**config.mk**
```make
export PLATFORM = asap7
export DESIGN_NAME = dmem_arbiter
export DESIGN_NICKNAME = d
export VERILOG_FILES = /design/src/rtl/dmem_arbiter.sv
export SDC_FILE = /design/constraint.sdc
export NUM_CORES = 1
export LEC_CHECK = 0
export BUFFER_PORTS_ARGS = -buffer_cell BUFx3_ASAP7_75t_R
export CAP_MARGIN = 10
export CORE_ASPECT_RATIO = 1.2
export CORE_UTILIZATION = 30
export CORNER = BC
export DETAILED_ROUTE_END_ITERATION = 12
export GPL_TIMING_DRIVEN = 1
export PLACE_DENSITY = 0.59
export RECOVER_POWER = 25
export SETUP_SLACK_MARGIN = 2.0
export SYNTH_ARGS = -nofsm -noshare
export SYNTH_HDL_FRONTEND = slang
export SYNTH_SLANG_ARGS = --single-unit
export TNS_END_PERCENT = 50
```
**constraint.sdc**
```tcl
# times in ps, capacitances in fF
create_clock -name clock -period 490 [get_ports clock]
set_input_delay 98 -clock clock [delete_from_list [all_inputs] [get_ports clock]]
set_output_delay 98 -clock clock [all_outputs]
set_load 1 [all_outputs]
```
**src/rtl/dmem_arbiter.sv**
```systemverilog
// dmem_arbiter
// Arbitrates a single-port data memory between a CPU port and a DMA/loader
// port. Each access runs IDLE -> ACCESS -> DONE: the winner's command is
// latched in IDLE, the memory is strobed for one cycle in ACCESS, and the
// winner receives a one-cycle ack in DONE.
//
// Ports
//   clock, reset            : system clock, asynchronous active-high reset
//   cpu_req/we/addr/wdata   : CPU request and command
//   cpu_rdata, cpu_ack      : CPU read data (read register) and completion pulse
//   cpu_stall               : cpu_req & ~cpu_ack
//   dma_req/we/addr/wdata   : DMA request and command
//   dma_rdata, dma_ack      : DMA read data (read register) and completion pulse
//   mem_addr/wdata/we/re    : data-memory command (strobes only in ACCESS)
//   mem_rdata               : data-memory combinational read data
//
// Configuration
//   DMEM_ARB_CPU_PRIORITY_EN : when defined, CPU wins every tie (fixed
//                              priority) and no last-grant state is kept;
//                              otherwise ties are resolved round-robin.
module dmem_arbiter (
  input  logic        clock,
  input  logic        reset,
  input  logic        cpu_req,
  input  logic        cpu_we,
  input  logic [15:0] cpu_addr,
  input  logic [15:0] cpu_wdata,
  output logic [15:0] cpu_rdata,
  output logic        cpu_ack,
  output logic        cpu_stall,
  input  logic        dma_req,
  input  logic        dma_we,
  input  logic [15:0] dma_addr,
  input  logic [15:0] dma_wdata,
  output logic [15:0] dma_rdata,
  output logic        dma_ack,
  output logic [15:0] mem_addr,
  output logic [15:0] mem_wdata,
  output logic        mem_we,
  output logic        mem_re,
  input  logic [15:0] mem_rdata
);

  typedef enum logic [1:0] {
    IDLE   = 2'd0,
    ACCESS = 2'd1,
    DONE   = 2'd2
  } state_t;

  // Requester identity: 0 = CPU, 1 = DMA
  localparam logic GRANT_CPU = 1'b0;
  localparam logic GRANT_DMA = 1'b1;

  state_t      state_q, state_d;
  logic        lat_we_q, lat_we_d;
  logic [15:0] lat_addr_q, lat_addr_d;
  logic [15:0] lat_wdata_q, lat_wdata_d;
  logic        lat_id_q, lat_id_d;
  logic [15:0] rdata_q, rdata_d;
  logic        grant_dma;

`ifdef DMEM_ARB_CPU_PRIORITY_EN
  // CPU always wins a tie.
  assign grant_dma = dma_req & ~cpu_req;
`else
  logic last_grant_q, last_grant_d;

  // DMA wins when alone, or on a tie when the CPU was served last.
  assign grant_dma = dma_req & (~cpu_req | (last_grant_q == GRANT_CPU));

  always_ff @(posedge clock or posedge reset) begin
    if (reset) last_grant_q <= GRANT_DMA;
    else       last_grant_q <= last_grant_d;
  end
`endif

  always_ff @(posedge clock or posedge reset) begin
    if (reset) begin
      state_q     <= IDLE;
      lat_we_q    <= 1'b0;
      lat_addr_q  <= 16'h0000;
      lat_wdata_q <= 16'h0000;
      lat_id_q    <= GRANT_CPU;
      rdata_q     <= 16'h0000;
    end else begin
      state_q     <= state_d;
      lat_we_q    <= lat_we_d;
      lat_addr_q  <= lat_addr_d;
      lat_wdata_q <= lat_wdata_d;
      lat_id_q    <= lat_id_d;
      rdata_q     <= rdata_d;
    end
  end

  always_comb begin
    state_d     = state_q;
    lat_we_d    = lat_we_q;
    lat_addr_d  = lat_addr_q;
    lat_wdata_d = lat_wdata_q;
    lat_id_d    = lat_id_q;
    rdata_d     = rdata_q;
    mem_we      = 1'b0;
    mem_re      = 1'b0;
    cpu_ack     = 1'b0;
    dma_ack     = 1'b0;
`ifndef DMEM_ARB_CPU_PRIORITY_EN
    last_grant_d = last_grant_q;
`endif
    case (state_q)
      IDLE: begin
        if (cpu_req || dma_req) begin
          lat_id_d    = grant_dma;
          lat_we_d    = grant_dma ? dma_we    : cpu_we;
          lat_addr_d  = grant_dma ? dma_addr  : cpu_addr;
          lat_wdata_d = grant_dma ? dma_wdata : cpu_wdata;
          state_d     = ACCESS;
        end
      end
      ACCESS: begin
        mem_we = lat_we_q;
        mem_re = ~lat_we_q;
        // Writes leave the read register untouched.
        if (!lat_we_q) rdata_d = mem_rdata;
        state_d = DONE;
      end
      DONE: begin
        cpu_ack = (lat_id_q == GRANT_CPU);
        dma_ack = (lat_id_q == GRANT_DMA);
`ifndef DMEM_ARB_CPU_PRIORITY_EN
        last_grant_d = lat_id_q;
`endif
        state_d = IDLE;
      end
      default: state_d = IDLE;
    endcase
  end

  // Address/data hold the latched command in every state; only the strobes
  // are confined to ACCESS.
  assign mem_addr  = lat_addr_q;
  assign mem_wdata = lat_wdata_q;
  assign cpu_rdata = rdata_q;
  assign dma_rdata = rdata_q;
  assign cpu_stall = cpu_req & ~cpu_ack;

endmodule

```
==> metrics.txt, run 1 <==
Distinct cells, synth=20; Starting Density=a little under a third; switching share of power=31.73%; slew margin rel.=about 36%; PortBufs=roughly 150; Critical Path Sink Type=output port; sequential cell area fraction in the yosys report=about 50%; power consumption=about 0.98 mW; worst hold path depth=2; clock buffer depth=2; Max FO, Critical Path=17; RSZ-0062 raised after global routing=false; Vias=3,200; clock sink total=53; Tmin final=348.4 ps; P per Cell Area=17,200 nW/µm²; remaining antenna violation count=0; GRT Overall Usage=6.550%; # rows=46; diodes inserted=0; Clock Skews=roughly 2.3 ps; die height=roughly 15 µm; reg2reg start=state_q[1]; area of the multi-input gates=approximately 15 µm²; DRC viols=0; H-tree levels=2; share of layout cells above drive strength 1=56.81%; register area=between 20 and 25 µm²; endpoints failing setup=0; WP data arrival=roughly 250 ps; WS Path Type=flop to output port; Reg2Reg Capture Point=cpu_rdata[13]; Reg power frac=33.2%; Fin. Hold Viols=0; Final Cell Area=57.17 µm²; Total Routed Length=~1 mm; combinational share of power=56.0%; fin util=43.71%; worst reg-to-reg path cell count=4; router iterations before antenna repair=2; Lkg Pwr=a little under 30 nW; FF-to-FF setup slack=269 ps; IO Pins=approximately 160; synth warn=1; Psw=between 0.3 and 0.4 mW; Horiz. Die Dim=roughly 13 µm; Max Cap Viol=0; HP Class=flop to flop; cell area after synthesis=40.30 µm²; final net count=between 500 and 600; total CTS buffers=5; clock network power share=~11%; Syn Inst Count=roughly 290; number of global-route vias before repair=around 3,400; DRT iter0 DRCs=78; Area Growth Syn to Fin=41.86%; fillcell total=between 700 and 800; routability cong.=between 0.5 and 0.6; first-pass GRT wire length=between 1.5 and 2 mm; largest net degree at the start of global routing=36; period utilisation layout=a little under three quarters; setup bufs post-CTS=0; Yosys reg bits=53; CTS tree=built; die area=approximately 180 µm²; required time of the worst setup path=between 300 and 400 ps; Cell Area, Placed=approximately 56 µm²; Root Buffer=BUFx4; Worst-path clk slew=around 22 ps; hold_buf cts=0; Achievable Freq=around 2.9 GHz; Worst VDD drop=about 4.0 mV; worst slew pin tran=between 200 and 250 ps; Hold EP=mem_addr[7]; outcome=completed; routed len/inst=1.781 µm; cts repair resizes=0; crit path launch type=flop; syn_area_per_cell=0.1414 µm²; gr ovfl total=0; Final Max Tran Viols=0; final setup TNS=0 ps; post-DP HPWL=between 700 and 800 µm; Vias/cell=around 5.7; hold wc startpoint=mem_addr[7]; insertion delay to the later sink of the worst-skew pair=between 40 and 50 ps; internal power=around 0.67 mW; core area=approximately 130 µm²
cell families after synthesis:
family	count (synthesis)	share of synthesized area, %
AO/OA/AOI/OAI	87	24.53
buffers and inverters	87	12.95
flip-flops	53	49.86
other	1	0.1085
AND/OR/NAND/NOR	57	12.55
layer usage:
| layer | routed length (µm) | global-route usage (%) | share of wire, % |
|---|---|---|---|
| M7 | 0 | 0 | 0 |
| M6 | 0 | 0 | 0 |
| M5 | 88 | 3.461 | 8.8 |
| M4 | 96 | 2.990 | 9.6 |
| M3 | 456 | 12.89 | 46 |
| M2 | 360 | 12.90 | 36 |
Yosys cell counts:
| cell type | instances | share of area [%] |
|---|---|---|
| INVx2 | 1 | 0.14 |
| BUFx3 | 1 | 0.22 |
| INVx1 | 54 | 5.9 |
| AO32x1 | 1 | 0.29 |
| DFFASRHQNx1 | 53 | 50 |
| BUFx6f | 5 | 1.8 |
| AO21x1 | 33 | 7.2 |
| OA21x2 | 18 | 4.6 |
| BUFx4f | 2 | 0.58 |
| AND3x1 | 3 | 0.65 |
| AND2x2 | 34 | 7.4 |
| BUFx2 | 23 | 4.2 |
| OA22x2 | 33 | 12 |
| OR3x2 | 1 | 0.25 |
| NOR2x1 | 2 | 0.43 |
| TIEHIx1 | 1 | 0.11 |
| OR2x2 | 16 | 3.5 |
| OAI21x1 | 2 | 0.58 |
| AND2x4 | 1 | 0.36 |
| INVx3 | 1 | 0.18 |
critical path, cell delays in order (launching register included):
cell         delay (ps)
DFFASRHQNx1          56
INVx1                15
OR3x1                49
INVx1                59
BUFx3                24
power groups by stage:
stage / Clock (mW) / Sequential [mW] / Combinational [mW]
detailed placement: 0 / 0.332 / 0.557
CTS: 0.109 / 0.327 / 0.558
global placement: 0 / 0.332 / 0.553
global route: 0.113 / 0.331 / 0.580
floorplan: 0 / 0.330 / 0.390
finish: 0.106 / 0.326 / 0.551
layout make-up:
| type | count | area share [%] |
|---|---|---|
| clock buffers | 7 | 1.709 |
| clock inverters | 1 | 0.1530 |
| inverters | 56 | 4.336 |
| multi-input cells | 144 | 26.12 |
| flip-flops and latches | 53 | 35.14 |
| well taps | 92 | 4.693 |
| tie cells | 53 | 4.055 |
| repair buffers | 156 | 23.79 |
flip-flops by register name, summed over array words and instances (netlist names):
register and flops:
cpu_rdata 16, mem_addr 16, mem_wdata 16, state_q 2
last_grant_q 1, lat_id_q 1, lat_we_q 1
cells in the final DEF, fill, tap and decap left out, types with 3 or more instances in the layout:
cell           n
AND2x2        34
AND3x1         3
AO21x1        33
BUFx2          3
BUFx3        153
BUFx4          5
DFFASRHQNx1   53
INVx1         55
OA21x2        18
OA22x2        33
OR2x2         16
TIEHIx1       53
worst max path at each step:
| stage | startpoint | end | slack (ps) |
|---|---|---|---|
| 2_1_floorplan | reset | last_grant_q | 251 |
| 3_3_place_gp | cpu_req | mem_wdata[1] | 223 |
| 3_5_place_dp | cpu_req | mem_wdata[5] | 227 |
| 4_1_cts | state_q[1] | mem_re | 176 |
| 5_1_grt | state_q[1] | mem_re | 127 |
| 6_report | state_q[1] | mem_re | 142 |
per-stage QoR:
step                hold WS [ps]  setup WS (ps)  instances
floorplan                  47.37          251.1        337
global placement           48.80          222.7        554
detailed placement         49.24          226.8        554
CTS                        49.48          176.1        562
global route               50.94          126.8        562
finish                     49.42          141.6        562
Power figures use the tool's default switching activity.
==> run 2, diff against run 1 <==
--- a/config.mk
+++ b/config.mk
@@ -12,7 +12,7 @@
 export CORNER = BC
 export DETAILED_ROUTE_END_ITERATION = 12
 export GPL_TIMING_DRIVEN = 1
-export PLACE_DENSITY = 0.59
+export PLACE_DENSITY = 0.61
 export RECOVER_POWER = 25
 export SETUP_SLACK_MARGIN = 2.0
 export SYNTH_ARGS = -nofsm -noshare
==> constraint.sdc (replaced) <==
# times in ps, capacitances in fF
create_clock -name clock -period 300 [get_ports clock]
set_input_delay 60 -clock clock [delete_from_list [all_inputs] [get_ports clock]]
set_output_delay 60 -clock clock [all_outputs]
set_load 1 [all_outputs]
==> run 2 against run 1 <==
Effect of this change:
- critical path depth stayed put
- sequential share of layout area fell by 0.13 points
- combinational power is 63% higher
- critical path type unchanged
- largest cell class unchanged
- cell count grew 0.36%
- clock power rose by 64%
- via count rose by 0.28%
- largest power group unchanged
==> metrics.txt, run 2 (synthesis results as in run 1) <==
final net count=557; period utilisation layout=91.98%; number of global-route vias before repair=approximately 3,300; slowest cell delay on critical path=57 ps; required time of the worst setup path=around 240 ps; slew margin rel.=between 60% and 70%; clock buffer depth=2; Horiz. Die Dim=12.58 µm; Worst VDD drop=just over 6 mV; first-pass GRT wire length=1.565 mm; DRC viols=0; worst path cell trace=INVx1 -> OR3x2 -> INVx2 -> BUFx3; Vias/cell=5.690; post-DP HPWL=~770 µm; clock sink total=53; WL M3=about 470 µm; reg2reg start=state_q[0]; PortBufs=154; Final Cell Area=approximately 57 µm²; power consumption=roughly 1.6 mW; routed len/inst=about 1.8 µm; Achievable Freq=about 3.6 GHz; Critical Path Sink Type=output port; M4 wire length=approximately 95 µm; gr ovfl total=0; worst slew pin tran=101.8 ps; IO Pins=155; WP data arrival=about 220 ps; Fin. Hold Viols=0; Final Max Tran Viols=0; Cell Area, Placed=56.35 µm²; hold_buf cts=0; Starting Density=a little over 30%; HP Class=primary input to async pin; core area=between 100 and 150 µm²; worst reg-to-reg path cell count=4; Buf/Inv on CP=3; Total Routed Length=between 1 and 1.5 mm; remaining antenna violation count=0; crit path launch type=flop; cts repair resizes=0; H-tree levels=2; Max Cap Viol=0; endpoints failing setup=0; final setup TNS=0 ps; die height=around 15 µm; Lkg Pwr=between 20 and 30 nW; routability cong.=approximately 0.5; most common cell after layout, fill and taps aside=BUFx3; router iterations before antenna repair=2; Clock Skews=around 3.5 ps; DRT iter0 DRCs=50; Crit-path slowest cell=DFFASRHQNx1; # rows=46; Max FO, Critical Path=17; setup bufs post-CTS=0; crit-path leading delay family=buffers and inverters; insertion delay to the later sink of the worst-skew pair=about 45 ps; die area=~180 µm²; Worst-path clk slew=around 22 ps; P per Cell Area=between 20,000 and 30,000 nW/µm²; CTS tree=built; WS Path Type=flop to output port; outcome=completed; Root Buffer=BUFx4; wire length on M2=between 300 and 400 µm; Vias=3,209; most frequent cells in the layout=BUFx3 (155), INVx1 (54), DFFASRHQNx1 (53), TIEHIx1 (53), AND2x2 (34); Area Growth Syn to Fin=42.37%; Tmin final=between 200 and 300 ps; share of layout cells above drive strength 1=roughly 57%; diodes inserted=0; worst hold slack=around 33 ps; Reg2Reg Capture Point=mem_addr[2]; largest net degree at the start of global routing=35; GRT Overall Usage=around 6.6%; RSZ-0062 raised after global routing=false; total CTS buffers=5; FF-to-FF setup slack=88 ps
run 2: final cells by class:
class                      instances  area [µm²]
timing repair buffer             158       13.78
clock buffer                       7      0.9769
inverter                          56       2.493
clock inverter                     1     0.08748
multi-input combinational        144       14.94
sequential                        53       20.09
tap                               92       2.683
fill                             709       73.41
tie                               53       2.318
run 2: worst max-delay path by stage:
stage | start | end | slack [ps] | depth (start not counted)
2_1_floorplan | reset | last_grant_q | 99 | 1
3_3_place_gp | state_q[1] | mem_re | 79 | 4
3_5_place_dp | state_q[1] | mem_re | 75 | 4
4_1_cts | state_q[1] | mem_re | 23 | 4
5_1_grt | state_q[1] | mem_re | 13 | 4
6_report | state_q[1] | mem_re | 24 | 4
run 2: through the flow:
stage          setup slack (ps)  util, %  instances
6_report                  24.06    43.87        564
5_1_grt                   13.45    43.87        564
4_1_cts                   23.46    43.90        564
3_5_place_dp              75.40    43.09        556
3_3_place_gp              78.51    43.09        556
2_1_floorplan             99.11        -        337
run 2: worst reg2reg max path, stage delays in order, from the launching register on:
cell,delay (ps)
DFFASRHQNx1,57
AND2x4,21
OAI21x1,35
INVx3,54
OA22x2,33
run 2: report_power, final:
group          internal (mW)  switching (mW)  leakage (nW)
Clock                 0.0873          0.0869         0.902
Sequential             0.484          0.0488          6.45
Combinational          0.524           0.376          22.5
run 2: routing by layer:
metal / share of wire, % / global-route usage (%)
M5: 6.8 / 2.769
M2: 37 / 13.76
M4: 9.4 / 2.969
M7: 0 / 0
M3: 46 / 13.00
M6: 0 / 0
==> run 3, diff against run 2 <==
--- a/config.mk
+++ b/config.mk
@@ -12,7 +12,7 @@
 export CORNER = BC
 export DETAILED_ROUTE_END_ITERATION = 12
 export GPL_TIMING_DRIVEN = 1
-export PLACE_DENSITY = 0.61
+export PLACE_DENSITY = 0.59
 export RECOVER_POWER = 25
 export SETUP_SLACK_MARGIN = 2.0
 export SYNTH_ARGS = -nofsm -noshare
==> constraint.sdc (replaced) <==
# times in ps, capacitances in fF
create_clock -name clock -period 340 [get_ports clock]
set_input_delay 68 -clock clock [delete_from_list [all_inputs] [get_ports clock]]
set_output_delay 68 -clock clock [all_outputs]
set_load 1 [all_outputs]
==> run 3 against run 2 <==
Effect of this change:
- via count shrank 1.1%
- flip-flop and latch count is the same
- die area is the same
- first-iteration DRC count grew 6.0%
- global-route usage shrank 0.050 points
- count of clock-buffer cells in the layout grew 1
- clock skew shrank 1.5 ps
- register-to-register slack gained 39 ps
- critical path depth is the same
- cell count shrank 0.35%
- combinational power shrank 12%
- sequential share of layout area grew 0.080 points
- critical endpoint unchanged
==> metrics.txt, run 3 (synthesis results as in run 1) <==
Worst VDD drop=about 6.0 mV; # rows=between 40 and 50; crit-path leading delay family=buffers and inverters; Critical Path Source=state_q[1]; period utilisation layout=a little over 80%; insertion delay to the later sink of the worst-skew pair=between 40 and 50 ps; diodes inserted=0; fillcell total=between 700 and 800; Critical Path Sink Type=output port; endpoints failing setup=0; wire length on M2=~360 µm; final setup TNS=0 ps; core area=approximately 130 µm²; dpl ws=106.0 ps; worst slew pin tran=roughly 180 ps; worst hold slack=44.64 ps; Horiz. Die Dim=roughly 13 µm; Total Routed Length=1.001 mm; number of global-route vias before repair=around 3,400; Worst-path clk slew=between 20 and 25 ps; H-tree levels=2; Root Buffer=BUFx4; cts repair resizes=0; worst hold path depth=3; slowest cell delay on critical path=roughly 56 ps; router iterations before antenna repair=4; slew margin rel.=between 40 and 50%; outcome=completed; hold wc startpoint=mem_rdata[0]; Tmin final=between 200 and 300 ps; Max FO, Critical Path=17; hold_buf cts=0; M4 wire length=101 µm; worst reg-to-reg path cell count=5; Placed Cells=roughly 550; HP Class=primary input to flop; routability cong.=0.5342; Starting Density=about 31%; Non-Filler Instances=between 500 and 600; most frequent cells in the layout=BUFx3 (154), INVx1 (54), DFFASRHQNx1 (53), TIEHIx1 (53), AND2x2 (34); WP data arrival=~210 ps; Vias/cell=between 5 and 6; die height=14.70 µm; area of the multi-input gates=approximately 15 µm²; Buf/Inv on CP=3; Fin. Hold Viols=0; CTS tree=built; Final WS setup=between 50 and 60 ps; reg2reg start=state_q[0]; DRT iter0 DRCs=53; GRT Overall Usage=~6.6%; register area=roughly 20 µm²; clock buffer depth=2; remaining antenna violation count=0; P per Cell Area=24,790 nW/µm²; Final Max Tran Viols=0; most common cell after layout, fill and taps aside=BUFx3; setup bufs post-CTS=0; Area Growth Syn to Fin=42.04%; required time of the worst setup path=272 ps; post-DP HPWL=about 750 µm; total CTS buffers=5; RSZ-0062 raised after global routing=false; gr ovfl total=0; PortBufs=about 150; IO Pins=about 160; DRC viols=0; Max Cap Viol=0; clock sink total=53; worst path cell trace=INVx1 -> OR3x2 -> INVx2 -> BUFx3; Lkg Pwr=about 30 nW; Reg2Reg Capture Point=mem_addr[3]; WL M3=450 µm; fin util=between 40% and 50%; final net count=around 560; Vias=3,175; Clock Skews=1.958 ps; routed len/inst=1.781 µm; Crit-path slowest cell=DFFASRHQNx1; first-pass GRT wire length=~1.6 mm; Achievable Freq=3.562 GHz; die area=between 150 and 200 µm²; share of layout cells above drive strength 1=roughly 57%; WS Path Type=flop to output port; largest net degree at the start of global routing=54; Hold EP=cpu_rdata[0]; crit path launch type=flop; FF-to-FF setup slack=roughly 130 ps
[run 3: cell types whose count changed in the layout (fill, tap and decap cells not counted), sizes merged]
cell  before  now
BUF      165  164
INV       57   56
[run 3: stage by stage]
stage | area, µm² | power (mW)
2_1_floorplan | 42.57 | 1.037
3_3_place_gp | 56.18 | 1.276
3_5_place_dp | 56.18 | 1.280
4_1_cts | 57.27 | 1.434
5_1_grt | 57.24 | 1.475
6_report | 57.24 | 1.419
[run 3: worst register-to-register path, stage by stage (launching register included)]
cell         delay [ps]
DFFASRHQNx1          56
AND2x4               21
OAI21x1               8
BUFx3                33
INVx3                52
OA22x2               32
[run 3: layout make-up]
| class | count | share of cell area [%] |
|---|---|---|
| Clock buffer | 8 | 1.910 |
| Inverter | 56 | 4.356 |
| Multi-Input combinational cell | 144 | 26.11 |
| Sequential cell | 53 | 35.10 |
| Tap cell | 92 | 4.687 |
| Tie cell | 53 | 4.050 |
| Timing Repair Buffer | 156 | 23.79 |
[run 3: worst max-delay path by stage]
stage | to | slack [ps] | depth (start not counted)
after global placement | mem_wdata[1] | 103 | 5
after floorplan | last_grant_q | 131 | 1
after global routing | mem_re | 49 | 4
after CTS | mem_re | 59 | 4
final | mem_re | 59 | 4
after detailed placement | mem_wdata[0] | 106 | 5
[run 3: per-layer routing]
metal  GRT usage, %  up-vias  share of wire, %
M5            3.260        0               8.7
M1                -     1207                 -
M6                0        0                 0
M2            13.01     1653                36
M7                0        -                 0
M3            12.80      226                45
M4            3.287       89                10
[run 3: power by group]
| group | total [mW] | switching [mW] | internal (mW) |
|---|---|---|---|
| Combinational | 0.794 | 0.331 | 0.463 |
| Clock | 0.156 | 0.0739 | 0.0817 |
| Sequential | 0.470 | 0.0426 | 0.427 |
